==> src/rtl/debug_uart_rx.sv <==
// 8N1 UART receiver for the debug link: 2-flop synchronized RXD, mid-bit sampling,
// one-cycle RI / framing_error strobes toward the command parser.
module debug_uart_rx #(
  parameter int BAUD_PERIOD = 868,
  parameter int DATA_WIDTH  = 8
) (
  input  logic                  clk,
  input  logic                  sync_reset,
  input  logic                  UART_enable,
  input  logic                  REN,
  input  logic                  RXD,
  output logic [DATA_WIDTH-1:0] SBUF_out,
  output logic                  RI,
  output logic                  framing_error,
  output logic                  busy
);

  localparam int CNT_W = $clog2(BAUD_PERIOD + 1);
  localparam int IDX_W = (DATA_WIDTH > 1) ? $clog2(DATA_WIDTH) : 1;
  localparam logic [CNT_W-1:0] HALF_LAST = CNT_W'(BAUD_PERIOD / 2 - 1);
  localparam logic [CNT_W-1:0] FULL_LAST = CNT_W'(BAUD_PERIOD - 1);
  localparam logic [IDX_W-1:0] IDX_LAST  = IDX_W'(DATA_WIDTH - 1);

  typedef enum logic [2:0] {
    S_IDLE,
    S_START,
    S_DATA,
    S_STOP,
    S_WAIT_HIGH
  } state_t;

  state_t                state, state_nxt;
  logic [CNT_W-1:0]      cnt, cnt_nxt;
  logic [IDX_W-1:0]      bit_index, idx_nxt;
  logic [DATA_WIDTH-1:0] shreg, shreg_nxt, sbuf_nxt;
  logic [DATA_WIDTH:0]   shift_in;
  logic                  ri_nxt, fe_nxt;
  logic                  rxd_meta, rxd_s;

  // Synchronizer idles high so reset never looks like a start bit.
  always_ff @(posedge clk) begin
    if (sync_reset) begin
      rxd_meta <= 1'b1;
      rxd_s    <= 1'b1;
    end else begin
      rxd_meta <= RXD;
      rxd_s    <= rxd_meta;
    end
  end

  always_ff @(posedge clk) begin
    if (sync_reset) begin
      state         <= S_IDLE;
      cnt           <= '0;
      bit_index     <= '0;
      shreg         <= '0;
      SBUF_out      <= '0;
      RI            <= 1'b0;
      framing_error <= 1'b0;
    end else begin
      state         <= state_nxt;
      cnt           <= cnt_nxt;
      bit_index     <= idx_nxt;
      shreg         <= shreg_nxt;
      SBUF_out      <= sbuf_nxt;
      RI            <= ri_nxt;
      framing_error <= fe_nxt;
    end
  end

  // LSB arrives first, so each new bit enters at the MSB and shifts right.
  assign shift_in = {rxd_s, shreg};

  always_comb begin
    state_nxt = state;
    cnt_nxt   = cnt + 1'b1;
    idx_nxt   = bit_index;
    shreg_nxt = shreg;
    sbuf_nxt  = SBUF_out;
    ri_nxt    = 1'b0;
    fe_nxt    = 1'b0;
    case (state)
      S_IDLE: begin
        cnt_nxt = '0;
        if (REN && !rxd_s) state_nxt = S_START;
      end
      S_START: begin
        if (cnt == HALF_LAST) begin
          cnt_nxt = '0;
          if (!rxd_s) begin
            state_nxt = S_DATA;
            idx_nxt   = '0;
          end else begin
            state_nxt = S_IDLE;
          end
        end
      end
      S_DATA: begin
        if (cnt == FULL_LAST) begin
          cnt_nxt   = '0;
          shreg_nxt = shift_in[DATA_WIDTH:1];
          if (bit_index == IDX_LAST) state_nxt = S_STOP;
          else                       idx_nxt   = bit_index + 1'b1;
        end
      end
      S_STOP: begin
        if (cnt == FULL_LAST) begin
          cnt_nxt = '0;
          if (rxd_s) begin
            sbuf_nxt  = shreg;
            ri_nxt    = 1'b1;
            state_nxt = S_IDLE;
          end else begin
            fe_nxt    = 1'b1;
            state_nxt = S_WAIT_HIGH;
          end
        end
      end
      S_WAIT_HIGH: begin
        cnt_nxt = '0;
        if (rxd_s) state_nxt = S_IDLE;
      end
      default: begin
        state_nxt = S_IDLE;
        cnt_nxt   = '0;
      end
    endcase
    // Disable wins over any in-flight frame; the partial byte is dropped.
    if (!UART_enable) begin
      state_nxt = S_IDLE;
      cnt_nxt   = '0;
      idx_nxt   = '0;
      shreg_nxt = '0;
      sbuf_nxt  = SBUF_out;
      ri_nxt    = 1'b0;
      fe_nxt    = 1'b0;
    end
  end

  assign busy = (state != S_IDLE);

endmodule
==> config.mk <==
export PLATFORM = asap7
export DESIGN_NAME = debug_uart_rx
export DESIGN_NICKNAME = d
export VERILOG_FILES = /design/src/rtl/debug_uart_rx.sv
export SDC_FILE = /design/constraint.sdc
export NUM_CORES = 1
export LEC_CHECK = 0
export BUFFER_PORTS_ARGS = -buffer_cell BUFx2_ASAP7_75t_R
export CORE_MARGIN = 2
export CORE_UTILIZATION = 55
export CORNER = BC
export CTS_CLUSTER_DIAMETER = 25
export DETAILED_ROUTE_END_ITERATION = 10
export GPL_TIMING_DRIVEN = 0
export PLACE_DENSITY = 0.76
export SKIP_CTS_REPAIR_TIMING = 1
export SLEW_MARGIN = 20
export SYNTH_ARGS = -nofsm -noshare
export SYNTH_HDL_FRONTEND = slang
export SYNTH_SLANG_ARGS = --single-unit
==> constraint.sdc <==
# times in ps, capacitances in fF
create_clock -name clk -period 705 [get_ports clk]
set_clock_uncertainty 15 [all_clocks]
set_input_delay 105.75 -clock clk [delete_from_list [all_inputs] [get_ports clk]]
set_output_delay 105.75 -clock clk [all_outputs]
set_load 0.5 [all_outputs]
==> results.sh, run 1 <==
export IMPL_track_usage_pct=4.39
export IMPL_required_ps=584
export IMPL_hpwl_um=298
export IMPL_wirelength_um=392
export IMPL_grt_overflow=0
export IMPL_postLayoutCoreUtil_pct=67.2
export IMPL_rsz0062_at_grt="false"
export IMPL_synth_area_leaders="DFFHQNx1, OA211x2, AND3x1"
export IMPL_cts_tree="built"
export IMPL_yosysTopAreaCellShare_pct=44.5
export IMPL_io_buffers=15
export IMPL_die_area_um2=111
export IMPL_critPathMaxFanout=9
export IMPL_totalNegativeSetupSlack_ps=0
export IMPL_start_kind="flip-flop"
export IMPL_core_area_um2=40.2
export IMPL_arrival_ps=137
export IMPL_rows=23
export IMPL_grt_pass1_wl_um=662
export IMPL_antennaDiodeCount=0
export IMPL_ys_warn_count=1
export IMPL_synth_area_per_cell_um2=0.124
export IMPL_synth_compound_area_share_pct=18.7
export IMPL_slew_limit_headroom_pct=80.6
export IMPL_max_freq_mhz=3880
export IMPL_clock_sinks=36
export IMPL_ys_ff_latch=36
export IMPL_finalPower_w=0.000145
export IMPL_ys_seq_area_share_pct=44.5
export IMPL_ant_nets=0
export IMPL_fillers=231
export IMPL_drv_cap=0
export IMPL_die_w_um=10.6
export IMPL_setup_worst_path_start="state[2]$_SDFFE_PP0P_"
export IMPL_synth_xor_area_share_pct=2.04
export IMPL_synth_fp_nets=196
export IMPL_peakVddDrop_uv=2060
export IMPL_period_needed_ps=258
export IMPL_setup_viol=0
export IMPL_synth_cell_types=22
export IMPL_route_detailed_drc=0
export IMPL_first_iter_violations=25
export IMPL_first_pass_iters=3
export IMPL_netlist_instances=191
export IMPL_r2r_start="cnt[0]$_SDFF_PP0_"
export IMPL_grt_max_degree=12
export IMPL_via_per_inst=6.28
export IMPL_nets=218
export IMPL_min_path_type="reg -> reg"
export IMPL_end_kind="primary output"
export IMPL_num_vias=1632
export IMPL_cts_buffer_depth=2
export IMPL_synth_comb_area_leader="simple AND/OR/NAND/NOR gates"
export IMPL_worst_hold_slack_ps=17.0
export IMPL_tightest_slew_ps=62.1
export IMPL_clk_pin_slew_ps=25
export IMPL_hold_viol=0
export IMPL_area_growth_pct=14.5
export IMPL_synth_fa_ha_area_share_pct=0
export IMPL_clkLatencyLatePin_ps=38
export IMPL_maxSlewViolCount=0
export IMPL_wl_m3_um=188
export IMPL_critical_path_class="reg -> out"
export IMPL_root_buffer="BUFx2"
export IMPL_cts_max_level=2
export IMPL_drive_gt1_share_pct=32.7
export IMPL_first_global_vias=1570
export IMPL_hp_start="rxd_meta$_SDFF_PP1_"
export IMPL_start_util_pct=58.7
export IMPL_cts_buffers=5
export IMPL_p_per_area_nw_per_um2=5350
export IMPL_fp_dieH_um=10.6
export IMPL_power_leakage_nw=18.1
export IMPL_synth_simple_gate_area_share_pct=26.2
export IMPL_wl_m2_um=160
export IMPL_syn_cell_area_um2=23.6
export IMPL_routabilityCongestion=0.495
export IMPL_status="complete, no violations"
export IMPL_ios=16
export IMPL_synth_top_cell_by_area="DFFHQNx1"
export IMPL_wire_per_inst_um=1.51
export IMPL_m4_length_um=33
export IMPL_post_route_period_util_pct=36.6
cell families after synthesis:
| logic type | Yosys count |
|---|---|
| buffers and inverters | 42 |
| DFF | 36 |
| AOI/OAI and AO/OA | 42 |
| and+or+nand+nor | 68 |
| xor gates and xnor gates | 3 |
final timing paths:
| path | to | depth (start not counted) | slack (ps) |
|---|---|---|---|
| max | busy | 4 | 447 |
| min | rxd_s$_SDFF_PP1_ | 1 | 17 |
| max reg2reg | SBUF_out[7]$_SDFFE_PP0P_ | 6 | 460 |
| min reg2reg | rxd_s$_SDFF_PP1_ | 1 | 17 |
critical path: stages, from the launching register on:
cell      delay [ps]
DFFHQNx1          39
BUFx2             22
AND3x1            20
INVx1              6
BUFx2             13
cells in the mapped netlist (all sizes together):
cell type	number
AND2	13
AND3	18
AND4	5
AND5	1
AO21	17
AOI21	1
BUF	7
DFFHQN	36
INV	35
NAND2	11
NOR2	1
OA21	2
OA211	18
OAI21	3
OAI22	1
OR2	3
OR3	12
OR4	2
OR5	2
XNOR2	1
XOR2	2
layout make-up:
class                   count  area (um2)  area share (%)
well taps                  46        1.34            4.96
repair buffers             15        1.09            4.05
clock buffers               8       0.991            3.67
multi-input cells         113        11.1            40.9
inverters                  35        1.53            5.66
plain buffers               7       0.510            1.89
flip-flops and latches     36        10.5            38.8
power by group:
| group | switching, W | leakage (nW) | total [W] | internal, W |
|---|---|---|---|---|
| Sequential | 0.000000450 | 5.88 | 0.0000773 | 0.0000769 |
| Combinational | 0.00000380 | 11.4 | 0.00000739 | 0.00000357 |
| Clock | 0.0000263 | 0.805 | 0.0000599 | 0.0000335 |
per-layer routing:
| layer | GRT usage (%) | share of wire, % |
|---|---|---|
| M2 | 9.51 | 41 |
| M3 | 8.81 | 48 |
| M4 | 1.70 | 8.4 |
| M5 | 1.19 | 2.6 |
| M6 | 0 | 0 |
| M7 | 0 | 0 |
stage by stage:
stage,setup WS [ps],instances,cell area (um2)
6_report,447,260,27.0
5_1_grt,442,260,27.0
4_1_cts,447,260,27.0
3_5_place_dp,427,252,26.0
3_3_place_gp,427,252,26.0
2_1_floorplan,442,191,23.6
sequential cells by signal, indices dropped and copies added, names as in the netlist:
| signal | cells |
|---|---|
| rxd_meta | 1 |
| SBUF_out | 8 |
| cnt | 10 |
| RI | 1 |
| shreg | 8 |
| state | 3 |
| rxd_s | 1 |
| framing_error | 1 |
| bit_index | 3 |
cell usage in the layout, fill, tap and decap left out:
| cell type | netlist | final |
|---|---|---|
| DFFHQNx1 | 36 | 36 |
| INVx1 | 35 | 35 |
| BUFx2 | 7 | 28 |
| AND3x1 | 18 | 18 |
| OA211x2 | 18 | 18 |
| AO21x1 | 17 | 17 |
| AND2x2 | 13 | 13 |
| NAND2x1 | 11 | 11 |
| OR3x1 | 11 | 11 |
| AND4x1 | 5 | 5 |
| OR2x2 | 3 | 3 |
| OAI21x1 | 3 | 3 |
| OR4x1 | 2 | 2 |
| OR5x1 | 2 | 2 |
| OA21x2 | 2 | 2 |
| XOR2x2 | 2 | 2 |
| NOR2x1 | 1 | 1 |
| AOI21x1 | 1 | 1 |
| XNOR2x2 | 1 | 1 |
| OR3x4 | 1 | 1 |
| OAI22x1 | 1 | 1 |
| AND5x1 | 1 | 1 |
| BUFx24 | 0 | 1 |
| BUFx4f | 0 | 1 |
Power figures use the tool's default switching activity.
==> run 2: changes to the inputs <==
Settings changed: CORE_UTILIZATION 55 to 53, PLACE_DENSITY 0.76 to 0.77.
Clock period 705 ps to 220 ps, I/O delays scaled along.
==> run 2 against run 1 <==
Net effect: the flow now finishes with violations (negative setup slack); register-to-register slack worse by 470 ps; utilization fell by 0.58 points; global-route usage down 0.10 points; non-clock buffer count rose by 14; via count grew 5.1%; sequential share of layout area is 1.9 points lower; die area up 2.3%; clock power increased to 2.6 times the previous value; routed wire length rose by 5.4%.
==> results.sh, run 2 (same netlist as run 1, synthesis figures left out) <==
export IMPL_postLayoutCoreUtil_pct=66.6
export IMPL_clock_sinks=36
export IMPL_required_ps=243
export IMPL_m4_length_um=26
export IMPL_clk_pin_slew_ps=26
export IMPL_antennaDiodeCount=0
export IMPL_grt_max_degree=12
export IMPL_cts_tree="built"
export IMPL_end_kind="flip-flop"
export IMPL_largest_register_ffs=10
export IMPL_wl_m2_um=154
export IMPL_start_util_pct=55.3
export IMPL_grt_pass1_wl_um=646
export IMPL_critPathSlowestCell="DFFHQNx1"
export IMPL_failed_checks="negative setup slack"
export IMPL_critPathMaxFanout=5
export IMPL_fillers=222
export IMPL_crit_top_cell="OR5x1"
export IMPL_drv_cap=0
export IMPL_arrival_ps=252
export IMPL_die_area_um2=114
export IMPL_io_buffers=15
export IMPL_route_detailed_drc=0
export IMPL_rows=24
export IMPL_cts_buffers=5
export IMPL_first_pass_iters=2
export IMPL_first_iter_violations=27
export IMPL_clkLatencyLatePin_ps=38
export IMPL_hold_viol=0
export IMPL_maxSlewViolCount=0
export IMPL_r2r_start="cnt[1]$_SDFF_PP0_"
export IMPL_period_needed_ps=229
export IMPL_via_per_inst=6.22
export IMPL_post_route_period_util_pct=104
export IMPL_rsz0062_at_grt="true"
export IMPL_tightest_slew_ps=40.9
export IMPL_mostFrequentLayoutCells="DFFHQNx1, INVx1, BUFx2, AND3x1, OA211x2"
export IMPL_max_freq_mhz=4370
export IMPL_routabilityCongestion=0.516
export IMPL_die_w_um=10.7
export IMPL_wirelength_um=413
export IMPL_status="finished, violations left"
export IMPL_root_buffer="BUFx2"
export IMPL_fp_dieH_um=10.7
export IMPL_hp_start="UART_enable"
export IMPL_worstPathCellList="OR2x2 -> OR5x1 -> AND2x2 -> OR5x1 -> OR3x1 -> OA211x2"
export IMPL_layout_setup_ws_ps=-8.59
export IMPL_regMostFlops="cnt"
export IMPL_r2r_end="state[1]$_SDFFE_PP0P_"
export IMPL_wl_m3_um=218
export IMPL_rrSetupSlack_ps=-9
export IMPL_grt_overflow=0
export IMPL_min_path_type="in -> reg"
export IMPL_cts_max_level=2
export IMPL_critical_path_class="reg -> reg"
export IMPL_cts_buffer_depth=2
export IMPL_num_vias=1716
export IMPL_peakVddDrop_uv=3700
export IMPL_setup_viol=4
export IMPL_core_area_um2=42.7
export IMPL_slew_limit_headroom_pct=87.2
export IMPL_first_global_vias=1573
export IMPL_nets=232
export IMPL_hold_end="bit_index[1]$_SDFFE_PP0P_"
export IMPL_finalPower_w=0.000429
export IMPL_drive_gt1_share_pct=38.2
export IMPL_track_usage_pct=4.29
export IMPL_ff2ff_path_depth=6
export IMPL_reg_top3="cnt x10, SBUF_out x8, shreg x8"
export IMPL_p_per_area_nw_per_um2=15100
export IMPL_ios=16
export IMPL_max_stage_delay_ps=50
export IMPL_ant_nets=0
export IMPL_area_growth_pct=20.4
export IMPL_hold_depth=3
export IMPL_power_leakage_nw=20.4
export IMPL_start_kind="flip-flop"
export IMPL_wire_per_inst_um=1.50
export IMPL_hpwl_um=300
## run 2: power by group
| part | total (W) | internal, W | switching (W) |
|---|---|---|---|
| registers | 0.000248 | 0.000246 | 0.00000143 |
| logic | 0.0000252 | 0.0000122 | 0.0000130 |
| clock network | 0.000156 | 0.0000697 | 0.0000861 |
## run 2: layout make-up
type	instances	area, um2	share of cell area (%)
Tap cell	48	1.40	4.92
Sequential cell	36	10.5	37.0
Inverter	35	1.53	5.38
Timing Repair Buffer	29	2.41	8.46
Multi-Input combinational cell	113	11.2	39.5
Buffer	7	0.598	2.10
Clock inverter	1	0.0729	0.256
Clock buffer	7	0.671	2.36
## run 2: layer usage
| layer | track usage, % | vias up | part of all wire [%] |
|---|---|---|---|
| M1 | - | 716 | - |
| M2 | 8.40 | 917 | 37 |
| M3 | 8.96 | 70 | 53 |
| M4 | 1.83 | 13 | 6.3 |
| M5 | 1.62 | 0 | 3.1 |
| M6 | 0 | 0 | 0 |
| M7 | 0 | - | 0 |
## run 2: worst max path at each step
stage | cells after the start | start | to | slack [ps]
3_3_place_gp | 6 | cnt[0]$_SDFF_PP0_ | SBUF_out[2]$_SDFFE_PP0P_ | -16
6_report | 6 | cnt[1]$_SDFF_PP0_ | state[1]$_SDFFE_PP0P_ | -9
3_5_place_dp | 6 | cnt[0]$_SDFF_PP0_ | SBUF_out[2]$_SDFFE_PP0P_ | -18
4_1_cts | 6 | cnt[0]$_SDFF_PP0_ | SBUF_out[3]$_SDFFE_PP0P_ | -13
5_1_grt | 6 | cnt[1]$_SDFF_PP0_ | state[1]$_SDFFE_PP0P_ | -12
2_1_floorplan | 6 | cnt[0]$_SDFF_PP0_ | cnt[9]$_SDFF_PP0_ | -3
## run 2: through the flow
step | TNS, ps | setup WS [ps] | cell area [um2] | hold WS (ps) | instances
after floorplan | -7.73 | -3.09 | 23.6 | 15.4 | 191
after global placement | -214 | -16.5 | 26.1 | 15.9 | 254
after detailed placement | -237 | -17.6 | 26.1 | 15.9 | 254
after CTS | -176 | -12.9 | 26.8 | -9.54 | 262
after global routing | -31.5 | -11.5 | 28.4 | 3.11 | 276
final | -12.1 | -8.59 | 28.4 | 3.54 | 276
## run 2: worst max-delay path, delay by kind of cell (launching register included)
family,cells,cell delay (ps)
AOI/OAI and AO/OA,1,26
and+or+nand+nor,5,137
DFF,1,50
==> run 3: changes to the inputs <==
Settings changed: ABC_AREA set to 1, CORE_UTILIZATION 53 to 54.
==> run 3 against run 2 <==
Net effect: the run now ends clean; die area increased by 17%; clock-buffer cell count unchanged; routed wire length increased by 9.0%; combinational power increased to 3.4 times the previous value; global-route usage about the same; first-iteration DRC count increased by 15%; hold slack got worse by 0.50 ps; via count increased by 7.0%.
==> results.sh, run 3 <==
export IMPL_status="complete, no violations"
export IMPL_setup_viol=0
export IMPL_hpwl_um=349
export IMPL_ff2ff_path_depth=8
export IMPL_first_iter_violations=31
export IMPL_synth_compound_area_share_pct=14.4
export IMPL_totalNegativeSetupSlack_ps=0
export IMPL_arrival_ps=222
export IMPL_wirelength_um=450
export IMPL_drive_gt1_share_pct=37.0
export IMPL_path_depth=8
export IMPL_ant_nets=0
export IMPL_clkLatencyLatePin_ps=40
export IMPL_max_freq_mhz=4860
export IMPL_dp_cells=314
export IMPL_synth_fa_ha_area_share_pct=0
export IMPL_synth_area_leaders="DFFHQNx1, NOR2x1, NOR2x2"
export IMPL_wl_m2_um=207
export IMPL_cts_max_level=2
export IMPL_synth_simple_gate_area_share_pct=38.7
export IMPL_core_area_um2=54.7
export IMPL_io_buffers=15
export IMPL_routabilityCongestion=0.525
export IMPL_critPathSlowestCell="DFFHQNx1"
export IMPL_ys_warn_count=1
export IMPL_crit_top_cell="NOR2x2"
export IMPL_synth_cell_types=27
export IMPL_die_w_um=11.6
export IMPL_crit_family="simple AND/OR/NAND/NOR gates"
export IMPL_synthTopCellsByCount="INVx1, DFFHQNx1, NOR2x1"
export IMPL_ios=16
export IMPL_grt_overflow=0
export IMPL_pre_cts_ws_ps=14.1
export IMPL_tightest_slew_ps=44.8
export IMPL_finalPower_w=0.000493
export IMPL_m4_length_um=31
export IMPL_layout_setup_ws_ps=14.1
export IMPL_num_vias=1836
export IMPL_slew_limit_headroom_pct=86.0
export IMPL_period_needed_ps=206
export IMPL_ys_seq_area_share_pct=34.0
export IMPL_post_route_period_util_pct=93.6
export IMPL_end_kind="flip-flop"
export IMPL_layout_commonest_cell="INVx1"
export IMPL_via_per_inst=5.61
export IMPL_reg_top3="cnt x10, SBUF_out x8, shreg x8"
export IMPL_rsz0062_at_grt="false"
export IMPL_wire_per_inst_um=1.38
export IMPL_synth_top_cell_by_area="DFFHQNx1"
export IMPL_largest_register_ffs=10
export IMPL_mostFrequentLayoutCells="INVx1, DFFHQNx1, BUFx2, NOR2x1, NAND2x1"
export IMPL_root_buffer="BUFx2"
export IMPL_antennaDiodeCount=0
export IMPL_syn_cell_area_um2=30.9
export IMPL_area_growth_pct=12.2
export IMPL_cts_buffer_depth=2
export IMPL_regMostFlops="cnt"
export IMPL_route_detailed_drc=0
export IMPL_worst_hold_slack_ps=3.04
export IMPL_critPathMaxFanout=10
export IMPL_required_ps=237
export IMPL_synth_area_per_cell_um2=0.126
export IMPL_synthArstFlopShare_pct=0
export IMPL_cts_tree="built"
export IMPL_max_stage_delay_ps=55
export IMPL_start_kind="flip-flop"
export IMPL_maxSlewViolCount=0
export IMPL_synth_xor_area_share_pct=4.15
export IMPL_drv_cap=0
export IMPL_critical_path_class="reg -> reg"
export IMPL_grt_max_degree=12
export IMPL_cts_buffers=5
export IMPL_yosysMostFrequentCell="INVx1"
export IMPL_clk_pin_slew_ps=27
export IMPL_first_pass_iters=2
export IMPL_synth_fp_nets=250
export IMPL_hold_viol=0
export IMPL_critPathBufInv=1
export IMPL_ys_ff_latch=36
export IMPL_p_per_area_nw_per_um2=14200
export IMPL_peakVddDrop_uv=3880
export IMPL_track_usage_pct=4.30
export IMPL_wl_m3_um=201
export IMPL_synth_ff_type="DFFHQNx1"
export IMPL_yosysTopAreaCellShare_pct=34.0
export IMPL_hold_depth=4
export IMPL_synth_comb_area_leader="simple AND/OR/NAND/NOR gates"
export IMPL_rows=27
export IMPL_clock_sinks=36
export IMPL_grt_pass1_wl_um=757
export IMPL_finalNonFillerCells=327
export IMPL_first_global_vias=1721
export IMPL_power_leakage_nw=22.1
export IMPL_min_path_type="in -> reg"
export IMPL_nets=277
export IMPL_worstPathCellList="NOR2x2 -> AND3x1 -> NAND2x2 -> NOR2x2 -> NAND2x2 -> BUFx6f -> OAI21x1 -> NOR2x2"
export IMPL_fp_dieH_um=11.6
export IMPL_start_util_pct=56.4
export IMPL_die_area_um2=134
export IMPL_netlist_instances=245
-- run 3: cell types whose count changed after synthesis, sizes merged, moves of 13 or more --
cell,change
NOR2,+40
OA211,-18
AO21,-14
OA21,+14
NAND2,+13
-- run 3: logic make-up (layout without fill, tap and decap cells) --
| logic type | after synthesis | in the layout |
|---|---|---|
| simple gates | 111 | 111 |
| xor+xnor | 8 | 8 |
| flops | 36 | 36 |
| compound gates | 41 | 41 |
| buf+inv | 49 | 77 |
-- run 3: area by class of cell --
cell class / count / area (um2)
plain buffers: 6 / 0.656
flip-flops and latches: 36 / 10.5
well taps: 54 / 1.57
repair buffers: 20 / 1.46
clock buffers: 7 / 0.671
multi-input cells: 160 / 17.7
inverters: 43 / 2.04
clock inverters: 1 / 0.0729
fillers: 320 / 20.1
-- run 3: power by group --
group          leakage (nW)  internal (W)  switching (W)
registers              5.88      0.000249     0.00000362
clock network         0.538     0.0000696      0.0000865
logic                  15.7     0.0000335      0.0000511
-- run 3: routing by layer --
| layer | GRT usage (%) | vias up | share of wire, % |
|---|---|---|---|
| M1 | - | 810 | - |
| M2 | 10.0 | 950 | 46 |
| M3 | 7.68 | 63 | 45 |
| M4 | 1.74 | 13 | 6.9 |
| M5 | 1.61 | 0 | 2.2 |
| M6 | 0 | 0 | 0 |
| M7 | 0 | - | 0 |
-- run 3: worst min-delay path, cell delays in order --
cell and delay, ps:
BUFx2 12, AND2x4 15, OAI21x1 5, NOR2x1 6
-- run 3: final timing paths --
path | slack [ps] | start | end
hold reg to reg | 16 | rxd_meta$_SDFF_PP1_ | rxd_s$_SDFF_PP1_
setup reg to reg | 14 | cnt[0]$_SDFF_PP0_ | SBUF_out[2]$_SDFFE_PP0P_
hold / removal | 3 | UART_enable | state[1]$_SDFFE_PP0P_
setup / recovery | 14 | cnt[0]$_SDFF_PP0_ | SBUF_out[2]$_SDFFE_PP0P_
-- run 3: per-stage QoR --
stage	util, %	area (um2)
floorplan	-	30.9
global placement	61.3	33.5
detailed placement	61.3	33.5
CTS	62.7	34.3
global route	63.3	34.7
finish	63.3	34.7
